## config.mk

```make
export PLATFORM = asap7
export DESIGN_NAME = encoder_decoder_stream_flat
export DESIGN_NICKNAME = d
export VERILOG_FILES = /design/src/rtl/encoder_decoder_stream_pkg.sv /design/src/rtl/encoder_decoder_stream_if.sv /design/src/rtl/encoder_decoder_stream_codec_transform.sv /design/src/rtl/encoder_decoder_stream.sv /design/src/flat_wrapper.sv
export SDC_FILE = /design/constraint.sdc
export NUM_CORES = 1
export LEC_CHECK = 0
export BUFFER_PORTS_ARGS = -buffer_cell BUFx2_ASAP7_75t_R
export CORE_MARGIN = 1.5
export CORE_UTILIZATION = 40
export CORNER = TC
export DETAILED_ROUTE_END_ITERATION = 10
export GPL_ROUTABILITY_DRIVEN = 0
export PLACE_DENSITY = 0.67
export SETUP_SLACK_MARGIN = 20.0
export SYNTH_ARGS = -nofsm -noshare
export SYNTH_HDL_FRONTEND = slang
export SYNTH_SLANG_ARGS = --single-unit
```

## constraint.sdc

```tcl
# times in ps, capacitances in fF
create_clock -name clk -period 240 [get_ports clk]
set_input_delay 0 -clock clk [delete_from_list [all_inputs] [get_ports clk]]
set_output_delay 0 -clock clk [all_outputs]
set_load 0.5 [all_outputs]
```

## src/rtl/encoder_decoder_stream_pkg.sv

```systemverilog
// Shared definitions for the encoder/decoder stream block: transform modes,
// LFSR feedback taps and the default keystream seed.
package encoder_decoder_stream_pkg;

  typedef enum logic [1:0] {
    MODE_PASS   = 2'b00,
    MODE_INV    = 2'b01,
    MODE_REV    = 2'b10,
    MODE_REVINV = 2'b11
  } mode_e;

  // Taps 16,14,13,11 expressed as a mask over lfsr[15:0]
  localparam logic [15:0] LFSR_TAPS    = 16'hB400;
  localparam logic [15:0] DEFAULT_SEED = 16'hACE1;

endpackage

```

## src/rtl/encoder_decoder_stream_if.sv

```systemverilog
// Handshake bundle between a stream producer/consumer (master) and the
// encoder/decoder block (slave).
interface encoder_decoder_stream_if #(
  parameter int WIDTH = 8
);
  logic [WIDTH-1:0] in_data;
  logic [1:0]       in_mode;
  logic             in_dir;
  logic             in_valid;
  logic             in_ready;
  logic             resync;
  logic [WIDTH-1:0] out_data;
  logic             out_valid;
  logic             out_ready;
  logic [15:0]      beat_count;

  modport master (
    output in_data, in_mode, in_dir, in_valid, resync, out_ready,
    input  in_ready, out_data, out_valid, beat_count
  );

  modport slave (
    input  in_data, in_mode, in_dir, in_valid, resync, out_ready,
    output in_ready, out_data, out_valid, beat_count
  );
endinterface

```

## src/rtl/encoder_decoder_stream_codec_transform.sv

```systemverilog
// Combinational word transform: pass, invert, bit-reverse or reverse+invert.
module codec_transform
  import encoder_decoder_stream_pkg::*;
#(
  parameter int WIDTH = 8
) (
  input  logic [1:0]       i_mode,
  input  logic [WIDTH-1:0] i_data,
  output logic [WIDTH-1:0] o_data
);

  logic [WIDTH-1:0] w_rev;

  for (genvar g = 0; g < WIDTH; g++) begin : g_rev
    assign w_rev[g] = i_data[WIDTH-1-g];
  end

  always_comb begin
    o_data = i_data;
    case (mode_e'(i_mode))
      MODE_PASS:   o_data = i_data;
      MODE_INV:    o_data = ~i_data;
      MODE_REV:    o_data = w_rev;
      MODE_REVINV: o_data = ~w_rev;
      default:     o_data = i_data;
    endcase
  end

endmodule

```

## src/rtl/encoder_decoder_stream.sv

```systemverilog
// Single-register streaming encoder/decoder with optional LFSR keystream XOR
// and a running count of accepted input beats.
module encoder_decoder_stream
  import encoder_decoder_stream_pkg::*;
#(
  parameter int          WIDTH  = 8,
  parameter bit          KEY_EN = 1'b0,
  parameter logic [15:0] SEED   = DEFAULT_SEED
) (
  input  logic                    clk,
  input  logic                    rst,
  encoder_decoder_stream_if.slave bus
);

  logic [15:0]      r_lfsr;
  logic [15:0]      r_beatCount;
  logic [WIDTH-1:0] r_outData;
  logic             r_outValid;

  logic             w_inReady;
  logic             w_accept;
  logic [15:0]      w_lfsrCur;
  logic [15:0]      w_lfsrNext;
  logic [WIDTH-1:0] w_key;
  logic [WIDTH-1:0] w_xfIn;
  logic [WIDTH-1:0] w_xfOut;
  logic [WIDTH-1:0] w_result;

  assign w_inReady = !r_outValid || bus.out_ready;
  assign w_accept  = bus.in_valid && w_inReady;

  // A resync on an accepting beat keys that beat from SEED, not the stale state
  assign w_lfsrCur  = bus.resync ? SEED : r_lfsr;
  assign w_lfsrNext = {w_lfsrCur[14:0], ^(w_lfsrCur & LFSR_TAPS)};

  for (genvar g = 0; g < WIDTH; g++) begin : g_key
    assign w_key[g] = KEY_EN ? w_lfsrCur[g % 16] : 1'b0;
  end

  // Decode un-keys before the transform, encode keys after it, so they invert
  assign w_xfIn   = bus.in_dir ? (bus.in_data ^ w_key) : bus.in_data;
  assign w_result = bus.in_dir ? w_xfOut : (w_xfOut ^ w_key);

  codec_transform #(.WIDTH(WIDTH)) u_transform (
    .i_mode (bus.in_mode),
    .i_data (w_xfIn),
    .o_data (w_xfOut)
  );

  always_ff @(posedge clk) begin
    if (rst) begin
      r_outData   <= '0;
      r_outValid  <= 1'b0;
      r_lfsr      <= SEED;
      r_beatCount <= 16'd0;
    end else if (w_accept) begin
      r_outData   <= w_result;
      r_outValid  <= 1'b1;
      r_lfsr      <= w_lfsrNext;
      r_beatCount <= r_beatCount + 16'd1;
    end else begin
      if (bus.out_ready) r_outValid <= 1'b0;
      if (bus.resync)    r_lfsr     <= SEED;
    end
  end

  assign bus.in_ready   = w_inReady;
  assign bus.out_data   = r_outData;
  assign bus.out_valid  = r_outValid;
  assign bus.beat_count = r_beatCount;

endmodule

```

## src/flat_wrapper.sv

```systemverilog
// flat-port wrapper written by rule: the top's interface ports become plain ports
module encoder_decoder_stream_flat import encoder_decoder_stream_pkg::*;
#(
  parameter int          WIDTH  = 8,
  parameter bit          KEY_EN = 1'b0,
  parameter logic [15:0] SEED   = DEFAULT_SEED
)
  (clk, rst, bus_in_data, bus_in_mode, bus_in_dir, bus_in_valid, bus_resync, bus_out_ready, bus_in_ready, bus_out_data, bus_out_valid, bus_beat_count);
  encoder_decoder_stream_if #(.WIDTH(WIDTH)) bus_i ();
  input  logic clk;
  input  logic rst;
  input wire logic [$bits(bus_i.in_data)-1:0] bus_in_data;
  input wire logic [$bits(bus_i.in_mode)-1:0] bus_in_mode;
  input wire logic [$bits(bus_i.in_dir)-1:0] bus_in_dir;
  input wire logic [$bits(bus_i.in_valid)-1:0] bus_in_valid;
  input wire logic [$bits(bus_i.resync)-1:0] bus_resync;
  input wire logic [$bits(bus_i.out_ready)-1:0] bus_out_ready;
  output wire logic [$bits(bus_i.in_ready)-1:0] bus_in_ready;
  output wire logic [$bits(bus_i.out_data)-1:0] bus_out_data;
  output wire logic [$bits(bus_i.out_valid)-1:0] bus_out_valid;
  output wire logic [$bits(bus_i.beat_count)-1:0] bus_beat_count;
  assign bus_i.in_data = bus_in_data;
  assign bus_i.in_mode = bus_in_mode;
  assign bus_i.in_dir = bus_in_dir;
  assign bus_i.in_valid = bus_in_valid;
  assign bus_i.resync = bus_resync;
  assign bus_i.out_ready = bus_out_ready;
  assign bus_in_ready = bus_i.in_ready;
  assign bus_out_data = bus_i.out_data;
  assign bus_out_valid = bus_i.out_valid;
  assign bus_beat_count = bus_i.beat_count;
  encoder_decoder_stream #(.WIDTH(WIDTH), .KEY_EN(KEY_EN), .SEED(SEED)) u_core (.clk(clk), .rst(rst), .bus(bus_i));
endmodule
```

==> results_dict.tcl, run 1 <==
set metrics [dict create \
    area_delta_synth_final_pct 31.3 \
    cts_resized 0 \
    grt_max_degree 25 \
    n_antenna_cell 0 \
    grt_usage_pct 4.62 \
    drtIter0Drc 11 \
    clk_pin_slew_ps 44 \
    crit_type "flop to flop" \
    ys_seq_area_share_pct 37.3 \
    avgSynthCellArea_um2 0.123 \
    rsz0062_at_grt "true" \
    pre_cts_ws_ps 8.48 \
    dr.pass1.iters 2 \
    fmax_ghz 4.29 \
    synth_largest_area_cell "DFFHQNx1" \
    drive_above_1_share_pct 46.1 \
    grt_pass1_vias 1465 \
    ys_ff_latch 25 \
    syn_inst 159 \
    worstPathArrival_ps 271 \
    crit_path_end "u_core.bus.beat_count[15]" \
    reg2reg_depth 4 \
    slew_headroom_pct 53.4 \
    final_area_um2 25.6 \
    ys_warn_count 1 \
    path_depth 4 \
    slowest_stage "DFFHQNx1" \
    grt_pass1_wl_um 612 \
    placed_area_um2 24.0 \
    p_per_area_mw_per_mm2 9670 \
    drv_slew 0 \
    portBuffers 39 \
    ant_nets 0 \
    finalSetupViolations 0 \
    min_path_type "primary input to flop" \
    synth_top_area_share_pct 37.3 \
    slowest_delay_ps 62 \
    initial_core_util_pct 41.6 \
    rr_endpoint "u_core.bus.beat_count[15]" \
    layout_setup_ws_ps 6.69 \
    start_kind "flop" \
    tightestPinTransition_ps 149 \
    cts_max_path_buffers 2 \
    critPathMaxFanout 8 \
    synthFlopType "DFFHQNx1" \
    dp_hpwl_um 288 \
    finalCriticalPeriod_ps 233 \
    critical_path.top_delay_family "simple AND/OR/NAND/NOR gates" \
    core_area_um2 47.0 \
    cts_buffers 3 \
    synthesis.nets 175 \
    startpoint "u_core.bus.beat_count[1]" \
    cts_root_buffer "BUFx2" \
    drv_cap 0 \
    finalCritPeriodShare_pct 97.2 \
    vias_per_cell 5.59 \
    fin_nets 234 \
    fin_tns_setup_ps 0 \
    synth_most_common_cell "INVx1" \
    clock_latency_ps 50 \
    io_pins 42 \
    r2r_setup_slack_ps 7 \
    path_cells "OR4x2 -> OR4x1 -> OAI21x1 -> AND3x2" \
    h-tree-depth 1 \
    clock-sinks 25 \
    vias 1492 \
    synthTopCellsByCount "INVx1, DFFHQNx1, NAND2x1, XNOR2x2, OR4x1" \
    async_flop_share_pct 0 \
    synth.area.top_cells "DFFHQNx1, XNOR2x2, INVx1, NAND2x1, OR4x1" \
    yosysUniqueCellTypes 21 \
    critPathCaptureType "flop" \
    skew_ps 4.72 \
    routed_wl_um 378 \
    die_x_um 9.99 \
    drc_errors 0 \
    status "finished clean" \
    critical_path_required_ps 278 \
    wl_per_cell_um 1.42 \
    hold_viol 0 \
    r2r_start "u_core.bus.beat_count[1]" \
    hold_ws_ps 9.04 \
    rows 25 \
    path_buf_inv 0 \
    irDropWorstVdd_mv 2.07 \
    cts_tree "done" \
    die-area_um2 99.8 \
    p_leak_nw 24.4 \
    die_y_um 9.99 \
    syn-cell-area_um2 19.5 \
    globalRouteOverflowTotal 0 \
    fillers 243 \
]
[worst min-delay path by stage]
stage	startpoint	endpoint	slack, ps	cells past startpoint
floorplan	rst	u_core.bus.out_valid	-5	1
global placement	rst	u_core.bus.out_valid	13	2
detailed placement	rst	u_core.bus.out_valid	14	2
CTS	bus_out_ready	u_core.bus.out_valid	5	5
global route	bus_out_ready	u_core.bus.beat_count[6]	12	5
finish	bus_out_ready	u_core.bus.beat_count[6]	9	5
[report_power, final]
group / internal [W] / leakage (nW) / switching [W]
Combinational: 0.0000280 / 18.3 / 0.0000200
Sequential: 0.000128 / 5.55 / 0.00000358
Clock: 0.0000304 / 0.512 / 0.0000377
Total: 0.000187 / 24.4 / 0.0000613
[per-stage QoR]
| stage | total power (W) | util (%) | std cells |
|---|---|---|---|
| after global placement | 0.000182 | 51.0 | 248 |
| after floorplan | 0.000170 | - | 159 |
| after CTS | 0.000248 | 54.1 | 265 |
| after global routing | 0.000254 | 54.5 | 267 |
| after detailed placement | 0.000183 | 51.0 | 248 |
| final | 0.000248 | 54.5 | 267 |
[repair_timing]
item,4_1_cts,5_1_grt
endpoints found under the hold margin,1,0
hold buffers,6,0
setup endpoints to repair,7,14
setup buffers,7,1
pin swaps,6,4
gates cloned,0,1
[registers in the layout, summed over array words and instances (netlist names)]
signal / cells
u_core.bus.beat_count: 16
u_core.bus.out_data: 8
u_core.bus.out_valid: 1
[cell families (layout without fill, tap and decap cells)]
family	count (synthesis)	count (layout)	share of synthesized area (%)
simple gates	56	56	26.2
buf+inv	39	96	10.1
xor+xnor	16	16	13.5
flops	25	25	37.3
compound gates	23	24	12.8
[final cells by class]
class                           count  area (um^2)  share of cell area (%)
Clock buffer                        4        0.423                    1.65
Inverter                           31         1.36                    5.29
Multi-Input combinational cell     96         10.4                    40.5
Sequential cell                    25         7.29                    28.4
Tap cell                           50         1.46                    5.69
Timing Repair Buffer               61         4.74                    18.5
[metal layers]
layer	up-vias	track usage (%)	wire length [um]
M4	18	1.92	38
M3	77	9.69	192
M1	618	-	-
M6	0	0	0
M7	-	0	0
M2	779	8.92	136
M5	0	1.82	12
[cell usage in the layout, fill, tap and decap left out]
master | netlist | final
AND2x2 | 8 | 8
AND3x1 | 7 | 7
AND3x2 | 1 | 1
AO21x1 | 4 | 4
AOI21x1 | 1 | 1
BUFx10 | 0 | 1
BUFx2 | 5 | 48
BUFx3 | 3 | 15
BUFx6f | 0 | 1
DFFHQNx1 | 25 | 25
INVx1 | 31 | 31
NAND2x1 | 15 | 15
NOR2x1 | 4 | 4
OA211x2 | 8 | 8
OA21x2 | 4 | 4
OAI21x1 | 6 | 7
OR2x2 | 2 | 2
OR3x1 | 7 | 7
OR4x1 | 10 | 10
OR4x2 | 1 | 1
OR5x1 | 1 | 1
XNOR2x1 | 5 | 5
XNOR2x2 | 11 | 11
[worst reg2reg max path: stages, from the launching register on]
cell and delay (ps):
DFFHQNx1 62, OR4x2 61, OR4x1 53, OAI21x1 16
AND3x2 28
No activity file was read; power rests on OpenSTA's default activity.
==> run 2: changes to the inputs <==
--- a/config.mk
+++ b/config.mk
@@ -9,6 +9,7 @@
 export CORE_MARGIN = 1.5
 export CORE_UTILIZATION = 40
 export CORNER = TC
+export CTS_BUF_LIST = BUFx16f_ASAP7_75t_R
 export DETAILED_ROUTE_END_ITERATION = 10
 export GPL_ROUTABILITY_DRIVEN = 0
 export PLACE_DENSITY = 0.67
==> run 2 against run 1 <==
Core utilization up 0.84 points. Register-to-register slack gained 15 ps. Combinational power grew 1%. Critical path depth rose by 1. Cell count shrank 1.1%. Clock-buffer cell count is 1 lower. Global-route usage up 0.11 points. Critical endpoint is now u_core.bus.beat_count[13]. Largest cell class unchanged. Highest routed layer unchanged.
==> results_dict.tcl, run 2 (synthesis gave the netlist of run 1 again) <==
set metrics [dict create \
    status "finished clean" \
    drc_errors 0 \
    seq_area_um2 7.29 \
    die-area_um2 99.8 \
    r2r_start "u_core.bus.beat_count[3]" \
    drv_cap 0 \
    p_per_area_mw_per_mm2 12100 \
    finalCriticalPeriod_ps 219 \
    drive_above_1_share_pct 44.9 \
    cts_buffers 3 \
    p_seq_share_pct 42.6 \
    finalSetupViolations 0 \
    grt_max_degree 25 \
    r2r_setup_slack_ps 21 \
    worstPathArrival_ps 250 \
    hold_viol 0 \
    power.internal_w 0.000247 \
    p_leak_nw 25.0 \
    critPathMaxFanout 4 \
    final_cell_mix "BUFx2, INVx1, DFFHQNx1" \
    slew_headroom_pct 54.1 \
    clock_latency_ps 37 \
    placed_area_um2 24.0 \
    core_area_um2 47.0 \
    critPathCaptureType "flop" \
    wl_per_cell_um 1.47 \
    cts_max_path_buffers 2 \
    dr.pass1.iters 3 \
    crit_top_cell "OR4x1" \
    wl_m3_um 194 \
    final_area_um2 26.0 \
    irDropWorstVdd_mv 3.32 \
    worstHoldStart "bus_in_valid" \
    crit_type "flop to flop" \
    path_buf_inv 1 \
    wl_m2_um 139 \
    clk_pin_slew_ps 12 \
    pwr-share-comb_pct 15.4 \
    fmax_ghz 4.58 \
    globalRouteOverflowTotal 0 \
    portBuffers 39 \
    cts_root_buffer "BUFx16f" \
    vias 1488 \
    slowest_delay_ps 53 \
    die_y_um 9.99 \
    initial_core_util_pct 41.6 \
    n_antenna_cell 0 \
    rsz0062_at_grt "true" \
    dr_wl_m4_um 40 \
    clock-sinks 25 \
    skew_ps 1.68 \
    slowest_stage "DFFHQNx1" \
    finalCritPeriodShare_pct 91.1 \
    io_pins 42 \
    ant_nets 0 \
    h-tree-depth 1 \
    fin_tns_setup_ps 0 \
    cts_resized 0 \
    dp_hpwl_um 288 \
    tightestPinTransition_ps 147 \
    die_x_um 9.99 \
    critical_path_required_ps 272 \
    critical_path.top_delay_family "simple AND/OR/NAND/NOR gates" \
    routed_wl_um 389 \
    cts_tree "done" \
    clock_power_share_pct 42.1 \
    vias_per_cell 5.64 \
    startpoint "u_core.bus.beat_count[3]" \
    drtIter0Drc 18 \
    swShare_pct 21.9 \
    p_sw_w 0.0000692 \
    grt_pass1_vias 1438 \
    min_path_type "primary input to flop" \
    fillers 243 \
    area_delta_synth_final_pct 33.3 \
    largest_reg_flops 16 \
    start_kind "flop" \
    grt_pass1_wl_um 624 \
    rows 25 \
    multi_input_area_um2 10.5 \
    path_cells "BUFx3 -> OR4x1 -> OR4x1 -> XNOR2x1 -> AND2x2" \
    fin_nets 231 \
    final_common_cell "BUFx2" \
    drv_slew 0 \
    grt_usage_pct 4.73 \
]
## run 2: power groups by stage
stage	Sequential [W]	Clock (W)	Combinational, W
after detailed placement	0.000137	0	0.0000456
after global placement	0.000137	0	0.0000452
after global routing	0.000135	0.000136	0.0000515
final	0.000135	0.000133	0.0000486
after CTS	0.000134	0.000133	0.0000484
after floorplan	0.000138	0	0.0000325
## run 2: cell type report
class                           count  area share [%]
Clock buffer                        3            3.70
Clock inverter                      1           0.224
Inverter                           31            5.21
Multi-Input combinational cell     97            40.3
Sequential cell                    25            28.0
Tap cell                           50            5.60
Timing Repair Buffer               57            17.0
## run 2: final timing paths
kind	to	depth (start not counted)
max	u_core.bus.beat_count[13]	5
min	u_core.bus.out_valid	4
max reg2reg	u_core.bus.beat_count[13]	5
min reg2reg	u_core.bus.beat_count[15]	2
## run 2: through the flow
stage          hold slack [ps]  util (%)  setup slack, ps  total power, W  std cells
6_report                  9.27      55.4             21.4        0.000316        264
5_1_grt                   10.4      55.4             17.1        0.000322        264
4_1_cts                   2.92      55.1             22.5        0.000316        263
3_5_place_dp              13.8      51.0             8.48        0.000183        248
3_3_place_gp              13.1      51.0             10.7        0.000182        248
2_1_floorplan            -5.29         -             7.33        0.000170        159
## run 2: what timing repair did
action,4_1_cts,5_1_grt
endpoints found under the setup margin,3,6
pin swaps,3,8
hold buffers,3,0
hold endpoints to repair,1,0
cloned,1,1
setup buffers,7,0
## run 2: routing by layer
metal | global-route usage (%) | part of all wire (%) | up-vias
M4 | 2.04 | 10 | 23
M7 | 0 | 0 | -
M1 | - | - | 615
M2 | 9.18 | 36 | 755
M6 | 0 | 0 | 0
M3 | 9.72 | 50 | 95
M5 | 1.99 | 4.1 | 0
## run 2: worst register-to-register path: cells and delay by family (launching register included)
kind,cells,stage delay [ps]
and+or+nand+nor,3,114
xor gates and xnor gates,1,23
DFF,1,53
buffers and inverters,1,24
==> run 3: changes to the inputs <==
--- a/config.mk
+++ b/config.mk
@@ -13,6 +13,7 @@
 export DETAILED_ROUTE_END_ITERATION = 10
 export GPL_ROUTABILITY_DRIVEN = 0
 export PLACE_DENSITY = 0.67
+export REMOVE_ABC_BUFFERS = 1
 export SETUP_SLACK_MARGIN = 20.0
 export SYNTH_ARGS = -nofsm -noshare
 export SYNTH_HDL_FRONTEND = slang
==> run 3 against run 2 <==
First-iteration DRC count is 22% lower. Cell count is 1.1% higher. Setup slack worse by 4.6 ps. Design area is 0.84% higher. Clock power hardly changed. Critical path type unchanged. Highest routed layer unchanged.
==> results_dict.tcl, run 3 (synthesis gave the netlist of run 1 again) <==
set metrics [dict create \
    h-tree-depth 1 \
    drv_slew 0 \
    drv_cap 0 \
    final_area_um2 26.3 \
    grt_max_degree 25 \
    die-area_um2 99.8 \
    clock-sinks 25 \
    power.internal_w 0.000247 \
    routed_wl_um 396 \
    cts_root_buffer "BUFx16f" \
    p_seq_share_pct 42.7 \
    largest_reg_flops 16 \
    status "finished clean" \
    dp_hpwl_um 288 \
    die_x_um 9.99 \
    drc_errors 0 \
    irDropWorstVdd_mv 3.13 \
    final_common_cell "BUFx2" \
    multi_input_area_um2 10.4 \
    grt_usage_pct 5.16 \
    critical_path_required_ps 265 \
    grt_pass1_vias 1483 \
    rows 25 \
    fin_tns_setup_ps 0 \
    n_antenna_cell 0 \
    seq_area_um2 7.29 \
    core_area_um2 47.0 \
    io_pins 42 \
    tightestPinTransition_ps 145 \
    skew_ps 1.84 \
    fillers 246 \
    p_per_area_mw_per_mm2 12000 \
    hold_ws_ps 3.84 \
    p_sw_w 0.0000677 \
    portBuffers 39 \
    wl_per_cell_um 1.48 \
    cts_resized 0 \
    r2r_setup_slack_ps 17 \
    placed_area_um2 23.9 \
    initial_core_util_pct 41.6 \
    finalSetupViolations 0 \
    rsz0062_at_grt "true" \
    final_cell_mix "BUFx2, INVx1, DFFHQNx1" \
    cts_tree "done" \
    start_kind "flop" \
    finalCritPeriodShare_pct 93.0 \
    min_path_type "primary input to flop" \
    critPathCaptureType "flop" \
    clock_power_share_pct 41.8 \
    crit_type "flop to flop" \
    die_y_um 9.99 \
    critPathMaxFanout 4 \
    clk_pin_slew_ps 11 \
    finalCriticalPeriod_ps 223 \
    vias_per_cell 5.57 \
    cts_buffers 3 \
    hold_viol 0 \
    cts_max_path_buffers 2 \
    vias 1486 \
    fin_nets 234 \
    worstPathArrival_ps 249 \
    dr.pass1.iters 3 \
    clock_latency_ps 37 \
    globalRouteOverflowTotal 0 \
    swShare_pct 21.5 \
    p_leak_nw 25.6 \
    grt_pass1_wl_um 662 \
    area_delta_synth_final_pct 34.4 \
    slew_headroom_pct 54.6 \
    drtIter0Drc 14 \
    drive_above_1_share_pct 45.6 \
    ant_nets 0 \
    fmax_ghz 4.48 \
    pwr-share-comb_pct 15.4 \
]
==> run 3: cell count changes in the layout (fill, tap and decap cells not counted) <==
cell,before,now
BUFx3,14,18
INVx1,31,32
INVx2,1,0
OAI21x1,7,6
==> run 3: power by group through the flow <==
stage	logic [W]	registers, W	clock network [W]
global placement	0.0000447	0.000137	0
floorplan	0.0000283	0.000138	0
detailed placement	0.0000453	0.000137	0
CTS	0.0000491	0.000134	0.000132
global route	0.0000515	0.000135	0.000137
finish	0.0000485	0.000134	0.000132
==> run 3: cell type report <==
class                           count  area share [%]
Multi-Input combinational cell     96            39.5
Sequential cell                    25            27.8
Tap cell                           50            5.55
Inverter                           31            5.16
Clock buffer                        3            3.66
Timing Repair Buffer               61            18.2
Clock inverter                      1           0.167
==> run 3: worst max-delay path, cell delays in order, from the launching register on <==
cell and delay, ps:
DFFHQNx1 61, OR5x1 62, OR4x1 49, XNOR2x1 16
AND2x2 22
==> run 3: path summary, 6_finish.rpt <==
path,cells after the start,startpoint,end
setup reg to reg,4,u_core.bus.beat_count[7],u_core.bus.beat_count[10]
hold / removal,4,bus_in_valid,u_core.bus.out_valid
hold reg to reg,2,u_core.bus.beat_count[15],u_core.bus.beat_count[15]
setup / recovery,4,u_core.bus.beat_count[7],u_core.bus.beat_count[10]
==> run 3: repair_timing <==
action | CTS | global route
setup buffers | 7 | 4
cloned | 1 | 0
hold buffers | 3 | 0
setup endpoints to repair | 6 | 5
hold endpoints to repair | 1 | 0
pin swaps | 4 | 7
==> run 3: stage by stage <==
step	cells	utilization (%)	setup slack (ps)	power, W
after floorplan	151	-	-15.9	0.000166
after global placement	248	50.9	9.84	0.000182
after detailed placement	248	50.9	7.76	0.000183
after CTS	263	55.1	19.1	0.000316
after global routing	267	55.8	10.5	0.000323
final	267	55.8	16.9	0.000314
==> run 3: layer usage <==
metal	share of wire, %	track usage (%)	wire [um]
M7	0	0	0
M6	0	0	0
M5	4.3	2.41	17
M4	8.6	2.04	34
M3	52	11.3	207
M2	34	9.27	136
